File: config.mk
export PLATFORM = asap7
export DESIGN_NAME = jk_cmd_driver_flat
export DESIGN_NICKNAME = d
export VERILOG_FILES = /design/src/rtl/jk_cmd_driver_if.sv /design/src/rtl/jk_cmd_driver.sv /design/src/flat_wrapper.sv
export SDC_FILE = /design/constraint.sdc
export NUM_CORES = 1
export LEC_CHECK = 0
export BUFFER_PORTS_ARGS = -buffer_cell BUFx2_ASAP7_75t_R
export CAP_MARGIN = 20
export CORE_ASPECT_RATIO = 0.7
export CORE_MARGIN = 1
export CORE_UTILIZATION = 60
export CORNER = BC
export CTS_CLUSTER_SIZE = 10
export DETAILED_ROUTE_END_ITERATION = 6
export PLACE_DENSITY = 0.84
export SLEW_MARGIN = 30
export SYNTH_ARGS = -nofsm -noshare
export SYNTH_HDL_FRONTEND = slang
export SYNTH_SLANG_ARGS = --single-unit
File: constraint.sdc
# times in ps, capacitances in fF
create_clock -name clock -period 495 [get_ports clock]
set_input_delay 74.25 -clock clock [delete_from_list [all_inputs] [get_ports clock]]
set_output_delay 74.25 -clock clock [all_outputs]
set_load 3 [all_outputs]
File: src/rtl/jk_cmd_driver_if.sv
// Command handshake bundle between a command source and jk_cmd_driver.
// The master offers {j,k}-encoded commands; the slave answers with cmd_ready.
interface jk_cmd_driver_if;
    logic       cmd_valid;
    logic [1:0] cmd;
    logic       cmd_ready;

    modport master (output cmd_valid, output cmd, input cmd_ready);
    modport slave  (input cmd_valid, input cmd, output cmd_ready);
endinterface

File: src/rtl/jk_cmd_driver.sv
// Queues HOLD/RESET/SET/TOGGLE commands and plays each onto a JK flip-flop as a
// one-cycle drive followed by a settle cycle. Optional q checker: JK_CHECK_EN.
module jk_cmd_driver #(
    parameter int DEPTH = 4
) (
    input  logic             clock,
    input  logic             reset,
    jk_cmd_driver_if.slave   cmd_if,
    output logic             j,
    output logic             k,
    output logic             ff_reset_,
    input  logic             q_in,
    output logic             busy,
    output logic [4:0]       count,
    output logic             mismatch
);

    localparam int PW = (DEPTH > 2) ? $clog2(DEPTH) : 1;

    typedef enum logic [1:0] {
        IDLE   = 2'd0,
        DRIVE  = 2'd1,
        SETTLE = 2'd2
    } state_t;

    state_t          state_r;
    state_t          state_nxt_s;
    logic [1:0]      mem_r [DEPTH];
    logic [PW-1:0]   wr_ptr_r;
    logic [PW-1:0]   rd_ptr_r;
    logic [4:0]      count_r;
    logic [4:0]      count_nxt_s;
    logic            j_r;
    logic            k_r;
    logic            ff_reset_r;
    logic            busy_r;
    logic            push_s;
    logic            pop_s;
    logic            empty_s;

    assign empty_s          = (count_r == 5'd0);
    assign cmd_if.cmd_ready = (count_r != 5'(DEPTH));
    assign push_s           = cmd_if.cmd_valid && cmd_if.cmd_ready && !reset;

    // Next-state logic: a pop happens whenever the sequencer is free to start a slot.
    always_comb begin
        state_nxt_s = state_r;
        pop_s       = 1'b0;
        case (state_r)
            IDLE: begin
                if (!empty_s) begin
                    pop_s       = 1'b1;
                    state_nxt_s = DRIVE;
                end else begin
                    state_nxt_s = IDLE;
                end
            end
            DRIVE: begin
                state_nxt_s = SETTLE;
            end
            SETTLE: begin
                if (!empty_s) begin
                    pop_s       = 1'b1;
                    state_nxt_s = DRIVE;
                end else begin
                    state_nxt_s = IDLE;
                end
            end
            default: begin
                state_nxt_s = IDLE;
            end
        endcase
    end

    // Occupancy after this edge; simultaneous push and pop cancel out.
    always_comb begin
        count_nxt_s = count_r;
        case ({push_s, pop_s})
            2'b10:   count_nxt_s = count_r + 5'd1;
            2'b01:   count_nxt_s = count_r - 5'd1;
            default: count_nxt_s = count_r;
        endcase
    end

    // FIFO storage; contents need no reset because count gates every read.
    always_ff @(posedge clock) begin
        if (push_s) begin
            mem_r[wr_ptr_r] <= cmd_if.cmd;
        end
    end

    // Sequencer state, pointers and registered flip-flop drive.
    always_ff @(posedge clock) begin
        if (reset) begin
            state_r    <= IDLE;
            wr_ptr_r   <= '0;
            rd_ptr_r   <= '0;
            count_r    <= 5'd0;
            j_r        <= 1'b0;
            k_r        <= 1'b0;
            ff_reset_r <= 1'b0;
            busy_r     <= 1'b0;
        end else begin
            state_r    <= state_nxt_s;
            count_r    <= count_nxt_s;
            ff_reset_r <= 1'b1;
            busy_r     <= (state_nxt_s != IDLE) || (count_nxt_s != 5'd0);
            if (push_s) begin
                wr_ptr_r <= wr_ptr_r + PW'(1'b1);
            end
            if (pop_s) begin
                rd_ptr_r <= rd_ptr_r + PW'(1'b1);
                {j_r, k_r} <= mem_r[rd_ptr_r];
            end else begin
                {j_r, k_r} <= 2'b00;
            end
        end
    end

    assign j         = j_r;
    assign k         = k_r;
    assign ff_reset_ = ff_reset_r;
    assign busy      = busy_r;
    assign count     = count_r;

`ifdef JK_CHECK_EN
    logic pred_r;
    logic mismatch_r;

    // Shadow the flip-flop: the command on j/k during DRIVE lands at the edge ending it.
    always_ff @(posedge clock) begin
        if (reset) begin
            pred_r     <= 1'b0;
            mismatch_r <= 1'b0;
        end else begin
            if (state_r == DRIVE) begin
                case ({j_r, k_r})
                    2'b01:   pred_r <= 1'b0;
                    2'b10:   pred_r <= 1'b1;
                    2'b11:   pred_r <= ~pred_r;
                    default: pred_r <= pred_r;
                endcase
            end else begin
                pred_r <= pred_r;
            end
            if ((state_r == SETTLE) && (q_in != pred_r)) begin
                mismatch_r <= 1'b1;
            end else begin
                mismatch_r <= mismatch_r;
            end
        end
    end

    assign mismatch = mismatch_r;
`else
    logic unused_q_s;
    assign unused_q_s = q_in;
    assign mismatch   = 1'b0;
`endif

endmodule

File: src/flat_wrapper.sv
// flat-port wrapper written by rule: the top's interface ports become plain ports
module jk_cmd_driver_flat 
#(
    parameter int DEPTH = 4
)
  (clock, reset, j, k, ff_reset_, q_in, busy, count, mismatch, cmd_if_cmd_valid, cmd_if_cmd, cmd_if_cmd_ready);
  jk_cmd_driver_if cmd_if_i ();
  input  logic clock;
  input  logic reset;
  output logic j;
  output logic k;
  output logic ff_reset_;
  input  logic q_in;
  output logic busy;
  output logic [4:0] count;
  output logic mismatch;
  input wire logic [$bits(cmd_if_i.cmd_valid)-1:0] cmd_if_cmd_valid;
  input wire logic [$bits(cmd_if_i.cmd)-1:0] cmd_if_cmd;
  output wire logic [$bits(cmd_if_i.cmd_ready)-1:0] cmd_if_cmd_ready;
  assign cmd_if_i.cmd_valid = cmd_if_cmd_valid;
  assign cmd_if_i.cmd = cmd_if_cmd;
  assign cmd_if_cmd_ready = cmd_if_i.cmd_ready;
  jk_cmd_driver #(.DEPTH(DEPTH)) u_core (.clock(clock), .reset(reset), .cmd_if(cmd_if_i), .j(j), .k(k), .ff_reset_(ff_reset_), .q_in(q_in), .busy(busy), .count(count), .mismatch(mismatch));
endmodule
Word-level counts from Yosys, hierarchy flattened. Memories as Yosys holds them, arrays and structs flattened. A register that Yosys moved wholly into a read port is not among the register bits. Cells that the tools add are included.

Logic and storage cells: 35. Register bits after elaboration: 13. Input bits: 6. RAM bits: 8. Memories: 1.

Add/subtract/negate cells: 4. Equal/unequal tests: 5. Bitwise gates (word level): 1. Muxes and demuxes: 8. Reduce and logical (&&, ||, !) cells: 10.

Memories: u_core.mem_r (words 4, width 2, rd ports 1, clocked after Yosys merged registers in 1, write ports 1, line jk_cmd_driver.sv:28) `logic [1:0] mem_r [DEPTH];`.

Operator list (count): 5-bit case mux with 2 select lines (1); 1-bit 2-to-1 mux (6); 5-bit by 1-bit adder with 5-bit output (second input constant) (1); 5-bit logical NOT (1); 5-bit by 3-bit != test with 1-bit output (second input constant) (1); 5-bit nonzero test (1); 5-bit by 1-bit subtractor with 5-bit output (second input constant) (1); 2-bit by 1-bit adder with 2-bit output (second input constant) (2); 2-bit by 1-bit == test with 1-bit output (second input constant) (2); 2-bit == test (second input constant) (2); 2-bit case mux with 2 select lines (1); 2-bit OR reduction (2); 1-bit logical AND (2); 2-bit logical NOT (1); 2-bit nonzero test (1); 1-bit logical NOT (1); 1-bit logical OR (1); 1-bit NOT (1).

Longest topological paths before layout. Gate-level depths: netlist of run 1.

Depth after elaboration: 7. Gate-level depth with buffers: 10.

Worst setup path after synthesis of run 1. Ideal clock, no wire load.

Path kind: reg-to-reg. From: register u_core.count_r[1] (netlist: u_core.count[1]). To: register u_core.busy_r (netlist: u_core.busy). Stages on the path, launching flop included: 10. Path slack: 213.5 ps. Arrival: 273.0 ps. Buffers on the path: 0. Setup time: 8.4 ps. Cell sequence: DFFHQNx1 -> AND4x2 -> AOI211x1 -> NOR2x2 -> FAx1 -> INVx1 -> OR4x1 -> AND2x2 -> OR3x1 -> OA31x2.

Cells in the longest elaborated chain, start to end: 7.

Ends and longest elaborated chain: start, declared (line jk_cmd_driver.sv:31) `logic [4:0] count_r;`; start signal, assigned (line jk_cmd_driver.sv:105) `count_r <= count_nxt_s;`; 5-bit logical NOT or 5-bit by 3-bit != test with 1-bit output (tied branches) (line jk_cmd_driver.sv:41, jk_cmd_driver.sv:42); 1-bit 2-to-1 mux or 1-bit logical AND (tied branches) (line jk_cmd_driver.sv:51, jk_cmd_driver.sv:62, jk_cmd_driver.sv:43); 1-bit 2-to-1 mux or 1-bit logical AND (tied branches); 2-bit by 1-bit == test with 1-bit output or 2-bit == test (tied branches) (line jk_cmd_driver.sv:78) `case ({push_s, pop_s})`; 5-bit case mux with 2 select lines (line jk_cmd_driver.sv:78); 5-bit nonzero test (line jk_cmd_driver.sv:107) `busy_r <= (state_nxt_s != IDLE) || (count_nxt_s != 5'd0);`; 1-bit logical OR (*) (line jk_cmd_driver.sv:107); end signal, assigned (line jk_cmd_driver.sv:107); end, declared (line jk_cmd_driver.sv:36) `logic busy_r;`.

Mark *: on every way between the ends. The rest lies on a longest branch, timed or not. A chain may end at the register's enable or synchronous reset.

Final worst setup path of run 1. Ends and elaborated chain as after synthesis.

==> results of run 1 <==
## worst register-to-register path, stage by stage, from the launching register on
cell and delay (ps):
DFFHQNx1 53, AND4x2 36, AOI211x1 53, NOR2x2 23, FAx1 41, INVx1 12, OR4x1 27, AND2x2 15
OR3x1 22, OA31x2 17
## cells in the mapped netlist (2+ instances only)
| cell | number | area (µm²) |
|---|---|---|
| DFFHQNx1 | 23 | 6.71 |
| INVx1 | 21 | 0.919 |
| NAND2x1 | 12 | 1.05 |
| AND2x2 | 7 | 0.612 |
| AND3x1 | 7 | 0.612 |
| AO21x1 | 7 | 0.612 |
| NOR2x1 | 6 | 0.525 |
| OA21x2 | 6 | 0.612 |
| OA211x2 | 5 | 0.583 |
| OR3x1 | 5 | 0.437 |
| BUFx2 | 4 | 0.292 |
| XNOR2x2 | 4 | 0.642 |
| OAI21x1 | 3 | 0.350 |
| OR4x1 | 2 | 0.204 |
| XOR2x2 | 2 | 0.321 |
## final timing paths
path                            cells past startpoint  slack [ps]           endpoint              start
worst min-delay path                                1          38  u_core.state_r[1]  u_core.state_r[1]
worst max register to register                      9         195        u_core.busy    u_core.count[1]
worst max-delay path                                9         195        u_core.busy    u_core.count[1]
worst min register to register                      1          38  u_core.state_r[1]  u_core.state_r[1]
## state kept, by name, indices dropped and copies added, names as in the netlist
name,cells
u_core.j,1
u_core.ff_reset_,1
u_core.count,5
u_core.wr_ptr_r,2
u_core.k,1
u_core.mem_r,8
u_core.busy,1
u_core.rd_ptr_r,2
u_core.state_r,2
## metal layers
layer | share of wire (%) | up-vias
M1 | - | 423
M2 | 44 | 520
M3 | 42 | 54
M4 | 9.1 | 13
M5 | 4.3 | 0
M6 | 0 | 0
M7 | 0 | -
## cell type report
| type | count | area share [%] |
|---|---|---|
| tie cells | 1 | 0.245 |
| multi-input cells | 75 | 44.4 |
| repair buffers | 14 | 5.72 |
| well taps | 30 | 4.91 |
| inverters | 22 | 5.48 |
| clock buffers | 4 | 1.64 |
| flip-flops and latches | 23 | 37.6 |
## logic make-up after synthesis
| logic type | count (synthesis) |
|---|---|
| adder cells (fa/ha/maj) | 1 |
| other | 1 |
| buffers and inverters | 27 |
| flip-flops | 23 |
| XOR/XNOR | 7 |
| AND/OR/NAND/NOR | 44 |
| AO/OA/AOI/OAI | 23 |
## metrics by stage
stage,hold WS (ps),cell area [µm²],worst slack [ps]
final,37.5,17.8,195
after global routing,39.0,17.8,186
after global placement,36.4,17.5,196
after floorplan,35.2,16.1,214
after CTS,37.6,17.8,198
after detailed placement,36.3,17.5,195
## where the power goes
part,total (W),switching (W),internal [W]
registers,0.000143,0.0000276,0.000115
logic,0.000180,0.0000821,0.0000981
clock network,0.0000313,0.0000204,0.0000109
total,0.000354,0.000130,0.000224
==> qor.csv, run 1 <==
metric,value,unit
dp_cells,165,
cts.sink_count,23,
syn-instance-count,126,
core-area,24.9,µm²
worst_path_max_delay_cell,DFFHQNx1,
chipHeight,6.33,µm
grt_use_total,5.89,%
tritoncts,built,
p_total,0.000354,W
dr_wl_m4,21,µm
drc_errors,0,
dr_wl_m3,96,µm
grt_overflow_total,0,
worst_ep_required_time,530,ps
grt_pass1_wl,394,µm
grt-busiest-layer,M2,
synth_seq_area_share,41.7,%
clk_pin_slew_worst_paths,27,ps
gr-usage-m4,2.88,%
n_antenna_cell,0,
clk_latency,35,ps
fin_skew,2.97,ps
p_leak,10.8,nW
grt_pass1_vias,976,
gp_congestion,0.524,
slowest_delay,53,ps
synthArstFlopShare,0,%
dr.pass1.iters,2,
rsz0062_at_grt,no,
synth_cell_type_count,27,
tightest_slew,100,ps
fmax,3.33,GHz
die_area,51.8,µm²
dp_hpwl,182,µm
num_vias,1010,
hold_buffers,0,
cts.htree.levels,1,
yosysWarnings,1,
min_period_over_period,60.7,%
start_util,64.5,%
synth.avg_cell_area,0.128,µm²
fillCellCount,139,
cp.arrival,335,ps
critical_path_buf_inv_count,1,
die_w,8.19,µm
mostFrequentLayoutCell,DFFHQNx1,
cts_root_buf,BUFx2,
worstPathCellList,"AND4x2, AOI211x1, NOR2x2, FAx1, INVx1, OR4x1, AND2x2, OR3x1, OA31x2",
max-vdd-ir-drop,2.80,mV
syn2layout_area_growth,10.9,%
m3_usage,10.3,%
slew_violations,0,
syn_area,16.1,µm²
wl_per_cell,1.36,µm
post_cts_resized,0,
drtIter0Drc,10,
grt_max_degree,14,
synth_compound_area_share,15.9,%
drt-total-wl,230,µm
critPathCaptureType,flop,
nets,147,
multi_input_area,7.92,µm²
utilization,71.5,%
syn_nets,133,
rows,15,
ys_ff_latch,23,
pwr_density_cell,19900,nW/µm²
cp_max_fo,9,
setup_tns,0,ps
numCtsBuffers,3,
wl_m2,102,µm
final_cell_mix,"DFFHQNx1, INVx1, BUFx2, NAND2x1",
drv_cap,0,
synth_comb_area_leader,simple AND/OR/NAND/NOR gates,
critPathKind,flop to flop,
regArea,6.71,µm²
io_pins,17,
status,finished clean,
viasPerCell,5.98,
m2_usage,13.8,%
detail-route-antenna-nets,0,
setup_viol,0,
drive_above_1_share,34.5,%
finalHoldViolations,0,
path_delay_family,simple AND/OR/NAND/NOR gates,
maxSlewHeadroom,68.7,%
portBuffers,14,
yosys.area_share.simple,25.0,%
ys.flop_type,DFFHQNx1,
post-route-min-period,300,ps
cts_buffer_depth,2,
synth_xor_area_share,7.07,%
synth-adder-area-share,1.27,%
fin_cells,169,
cts_setup_buffers,0,
hold_class,flop to flop,
critPathLaunchType,flop,
(Power assumes the default switching activity.)
==> run 2: changes to the inputs <==
Settings changed: CORE_UTILIZATION 60 to 51, PLACE_DENSITY 0.84 to 0.76.
Clock period 495 ps to 269 ps, I/O delays scaled along.
==> run 2 against run 1 <==
  * Combinational power grew 100%
  * Design area grew 4.5%
  * Critical path depth is the same
  * Die area grew 13%
  * Routed wire length grew 9.1%
  * Final cell count grew 5.9%
  * Critical path type unchanged
==> qor.csv, run 2 (synthesized netlist as in run 1, its figures left out) <==
metric,value,unit,change
status,finished clean,,unchanged
tritoncts,built,,unchanged
setup_viol,0,,unchanged
die_area,58.3,µm²,was 51.8 µm²
worst_ep_required_time,300,ps,was 530 ps
viasPerCell,5.92,,was 5.98
grt_max_degree,14,,unchanged
grt-busiest-layer,M2,,unchanged
combinationalPowerShare,52.1,%,was 50.9%
chipHeight,6.70,µm,was 6.33 µm
start_util,52.8,%,was 64.5%
p_sw_share,35.7,%,was 36.7%
die_w,8.71,µm,was 8.19 µm
cts_setup_buffers,0,,unchanged
core-area,30.5,µm²,was 24.9 µm²
detail-route-antenna-nets,0,,unchanged
hold_slack,19.1,ps,was 37.5 ps
m3_usage,11.0,%,was 10.3%
critPathKind,flop to flop,,unchanged
p_leak,11.5,nW,was 10.8 nW
hold_class,input pin to flop,,was flop to flop
m2_usage,13.4,%,was 13.8%
n_antenna_cell,0,,unchanged
fmax,4.02,GHz,was 3.33 GHz
p_total,0.000694,W,was 0.000354 W
cts_buffer_depth,2,,unchanged
p_int,0.000446,W,was 0.000224 W
finalHoldViolations,0,,unchanged
num_vias,1060,,was 1010
design_area,18.6,µm²,was 17.8 µm²
largest_reg_flops,8,,unchanged
clk_pin_slew_worst_paths,28,ps,was 27 ps
cts_root_buf,BUFx2,,unchanged
portBuffers,14,,unchanged
maxSlewHeadroom,80.9,%,was 68.7%
drc_errors,0,,unchanged
regMostFlops,u_core.mem_r,,unchanged
power_frac_seq,36.4,%,was 40.3%
cp.arrival,279,ps,was 335 ps
hold_buffers,0,,unchanged
fin_skew,3.14,ps,was 2.97 ps
post_cts_resized,0,,unchanged
drv_cap,0,,unchanged
post-route-min-period,248,ps,was 300 ps
placed_cell_area,18.2,µm²,was 17.5 µm²
final_cell_mix,"DFFHQNx1, INVx1, BUFx2, NAND2x1",,unchanged
dp_hpwl,208,µm,was 182 µm
dr.pass1.iters,2,,unchanged
p_switching,0.000248,W,was 0.000130 W
syn2layout_area_growth,15.9,%,was 10.9%
drt-total-wl,251,µm,was 230 µm
max-vdd-ir-drop,5.87,mV,was 2.80 mV
cp_max_fo,4,,was 9
drtIter0Drc,27,,was 10
rsz0062_at_grt,no,,unchanged
grt_pass1_wl,429,µm,was 394 µm
grt_pass1_vias,1018,,was 976
pwr_density_cell,37300,nW/µm²,was 19900 nW/µm²
cts.htree.levels,1,,unchanged
nets,153,,was 147
wl_per_cell,1.40,µm,was 1.36 µm
cts.sink_count,23,,unchanged
numCtsBuffers,3,,unchanged
tightest_slew,61.0,ps,was 100 ps
grt_overflow_total,0,,unchanged
gp_congestion,0.512,,was 0.524
rows,17,,was 15
gr-usage-m4,2.45,%,was 2.88%
utilization,61.1,%,was 71.5%
clk_latency,36,ps,was 35 ps
grt_use_total,5.85,%,was 5.89%
min_period_over_period,92.4,%,was 60.7%
io_pins,17,,unchanged
critPathCaptureType,flop,,unchanged
pwr-share-clk,11.5,%,was 8.8%
mostFrequentLayoutCell,DFFHQNx1,,unchanged
slew_violations,0,,unchanged
critPathLaunchType,flop,,unchanged
drive_above_1_share,37.2,%,was 34.5%
run 2: power groups by stage:
stage	sequential (W)	clock, W	combinational, W
global route	0.000256	0.0000847	0.000378
floorplan	0.000252	0	0.000315
CTS	0.000253	0.0000805	0.000362
global placement	0.000258	0	0.000356
detailed placement	0.000259	0	0.000361
finish	0.000252	0.0000798	0.000362
run 2: layer usage:
metal	wire, µm	vias to the layer above
M1	-	435
M2	104	544
M3	116	67
M4	22	14
M5	8	0
M6	0	0
M7	0	-
run 2: final timing paths:
path                     startpoint                 end  slack [ps]  depth (start not counted)
setup / recovery    u_core.count[4]         u_core.busy          21                          9
hold / removal        cmd_if_cmd[1]  u_core.mem_r[0][1]          19                          2
setup reg to reg    u_core.count[4]         u_core.busy          21                          9
hold reg to reg   u_core.state_r[1]   u_core.state_r[1]          38                          1
run 2: layout make-up:
type,instances,area (µm²)
tie,1,0.0437
inverter,22,0.977
timing repair buffer,20,1.55
multi-input combinational,75,7.92
clock buffer,4,0.452
fill,169,11.9
sequential,23,6.71
tap,34,0.991
run 2: critical path, stage by stage, from the launching register on:
cell      delay [ps]
DFFHQNx1          47
AND4x2            34
AOI211x1          23
NOR2x2            16
FAx1              21
INVx1             14
AND5x1            30
AO21x1            14
XNOR2x2           23
OA31x2            19
run 2: per-stage QoR:
stage	setup TNS, ps	worst slack (ps)	instances
final	0	20.5	179
after global routing	0	12.2	179
after CTS	0	21.6	179
after detailed placement	0	17.6	175
after global placement	0	21.6	175
after floorplan	-10.1	-6.88	126
==> run 3: changes to the inputs <==
Settings changed: MAX_ROUTING_LAYER from default to M5.
==> run 3 against run 2 <==
  * Via count shrank 0.85%
  * Global-route usage up 1.5 points
  * Largest power group unchanged
  * Sequential cell count is the same
  * Clock skew grew 0.83 ps
  * Core utilization unchanged
  * Total power decreased by 0.36%
==> qor.csv, run 3 (synthesized netlist as in run 1, its figures left out) <==
metric,value,unit,change
status,finished clean,,unchanged
min_period_over_period,91.8,%,was 92.4%
dr.pass1.iters,2,,unchanged
drtIter0Drc,30,,was 27
chipHeight,6.70,µm,unchanged
drc_errors,0,,unchanged
wl_m2,110,µm,was 104 µm
timing.rr.start,u_core.count[4],,unchanged
post_cts_resized,0,,unchanged
portBuffers,14,,unchanged
drt-total-wl,249,µm,was 251 µm
worst_ep_required_time,300,ps,about the same
grt_pass1_vias,994,,was 1018
gp_congestion,0.531,,was 0.512
combinationalPowerShare,52.0,%,was 52.1%
p_switching,0.000246,W,was 0.000248 W
p_sw_share,35.5,%,was 35.7%
io_pins,17,,unchanged
die_area,58.3,µm²,unchanged
rsz0062_at_grt,no,,unchanged
final_cell_mix,"DFFHQNx1, INVx1, BUFx2, NAND2x1",,unchanged
p_leak,11.5,nW,unchanged
wl_per_cell,1.39,µm,was 1.40 µm
reg2reg_depth,9,,unchanged
worstSetupEndpoint,u_core.busy,,unchanged
viasPerCell,5.87,,was 5.92
drv_cap,0,,unchanged
p_int,0.000446,W,about the same
critPathKind,flop to flop,,unchanged
start_util,52.8,%,unchanged
power_frac_seq,36.5,%,was 36.4%
hold_class,input pin to flop,,unchanged
finalHoldViolations,0,,unchanged
grt_max_degree,14,,unchanged
rrSetupSlack,22,ps,was 21 ps
fin_skew,3.97,ps,was 3.14 ps
core-area,30.5,µm²,unchanged
syn2layout_area_growth,15.9,%,unchanged
grt_use_total,7.36,%,was 5.85%
dr_wl_m4,17,µm,was 22 µm
cts.sink_count,23,,unchanged
pwr_density_cell,37100,nW/µm²,was 37300 nW/µm²
fin_cells,179,,unchanged
setup_viol,0,,unchanged
tightest_slew,60.8,ps,was 61.0 ps
cts_root_buf,BUFx2,,unchanged
rows,17,,unchanged
n_antenna_cell,0,,unchanged
dp_hpwl,200,µm,was 208 µm
tritoncts,built,,unchanged
detail-route-antenna-nets,0,,unchanged
setup_ws,22.1,ps,was 20.5 ps
die_w,8.71,µm,unchanged
mostFrequentLayoutCell,DFFHQNx1,,unchanged
clk_latency,36,ps,about the same
clk_pin_slew_worst_paths,29,ps,was 28 ps
fillCellCount,159,,was 169
dr_wl_m3,113,µm,was 116 µm
maxSlewHeadroom,81.0,%,was 80.9%
largest_reg_flops,8,,unchanged
slowest_delay,48,ps,was 47 ps
critPathLaunchType,flop,,unchanged
hold_buffers,0,,unchanged
cts_setup_buffers,0,,unchanged
drive_above_1_share,37.2,%,unchanged
pwr-share-clk,11.5,%,about the same
grt_pass1_wl,416,µm,was 429 µm
setup.worst_path.start,u_core.count[4],,unchanged
worstPathCellList,"AND4x2, AOI211x1, NOR2x2, FAx1, INVx1, AND5x1, AO21x1, XNOR2x2, OA31x2",,unchanged
worst_path_max_delay_cell,DFFHQNx1,,unchanged
max-vdd-ir-drop,5.80,mV,was 5.87 mV
grt_overflow_total,0,,unchanged
post-route-min-period,247,ps,was 248 ps
cts_buffer_depth,2,,unchanged
num_vias,1051,,was 1060
regMostFlops,u_core.mem_r,,unchanged
nets,153,,unchanged
dp_cells,175,,unchanged
numCtsBuffers,3,,unchanged
hold_slack,19.1,ps,about the same
cp.arrival,278,ps,was 279 ps
r2r_end,u_core.busy,,unchanged
pre_cts_slack,20.2,ps,was 17.6 ps
critPathCaptureType,flop,,unchanged
fmax,4.05,GHz,was 4.02 GHz
slew_violations,0,,unchanged
cp_max_fo,4,,unchanged
cts.htree.levels,1,,unchanged
==> run 3: cell counts in the layout (fill, tap and decap cells not counted) <==
No cell type changed its count.
==> run 3: stage by stage <==
stage	power, W	util (%)	area (µm²)	TNS [ps]
global route	0.000716	61.1	18.6	0
detailed placement	0.000618	59.6	18.2	0
floorplan	0.000566	-	16.1	-10.1
CTS	0.000694	61.1	18.6	0
global placement	0.000614	59.6	18.2	0
finish	0.000692	61.1	18.6	0
==> run 3: worst max-delay path, delay by kind of cell (launching register included) <==
kind	cells	cell delay (ps)
buf+inv	1	14
compound gates	3	56
simple gates	3	79
xor+xnor	1	23
flops	1	48
fa+ha+maj	1	20
==> run 3: area by class of cell <==
cell class,instances,area (µm²),area share [%]
inverter,22,0.977,5.24
timing repair buffer,20,1.55,8.29
multi-input combinational,75,7.92,42.5
clock buffer,4,0.452,2.43
tie,1,0.0437,0.235
sequential,23,6.71,36.0
tap,34,0.991,5.32
==> run 3: worst min-delay path by stage <==
| stage | start | endpoint | slack, ps | cells past startpoint |
|---|---|---|---|---|
| 2_1_floorplan | u_core.state_r[1] | u_core.state_r[1] | 35 | 1 |
| 3_3_place_gp | u_core.state_r[1] | u_core.state_r[1] | 36 | 1 |
| 3_5_place_dp | u_core.state_r[1] | u_core.state_r[1] | 37 | 1 |
| 4_1_cts | cmd_if_cmd[1] | u_core.mem_r[0][1] | 19 | 2 |
| 5_1_grt | cmd_if_cmd[0] | u_core.mem_r[0][0] | 17 | 2 |
| 6_report | cmd_if_cmd[1] | u_core.mem_r[0][1] | 19 | 2 |
==> run 3: power by group through the flow <==
stage,logic (W),clock network [W],registers [W]
2_1_floorplan,0.000315,0,0.000252
3_3_place_gp,0.000356,0,0.000258
3_5_place_dp,0.000359,0,0.000259
4_1_cts,0.000360,0.0000803,0.000253
5_1_grt,0.000375,0.0000847,0.000256
6_report,0.000360,0.0000794,0.000253
==> run 3: routing by layer <==
layer  up-vias  GRT usage, %  share of wire (%)
M1         435             -                  -
M2         557          12.5                 44
M3          46          11.0                 45
M4          13          2.38                6.8
M5           0          1.58                2.8
M6           0             -                  0
M7           -             -                  0
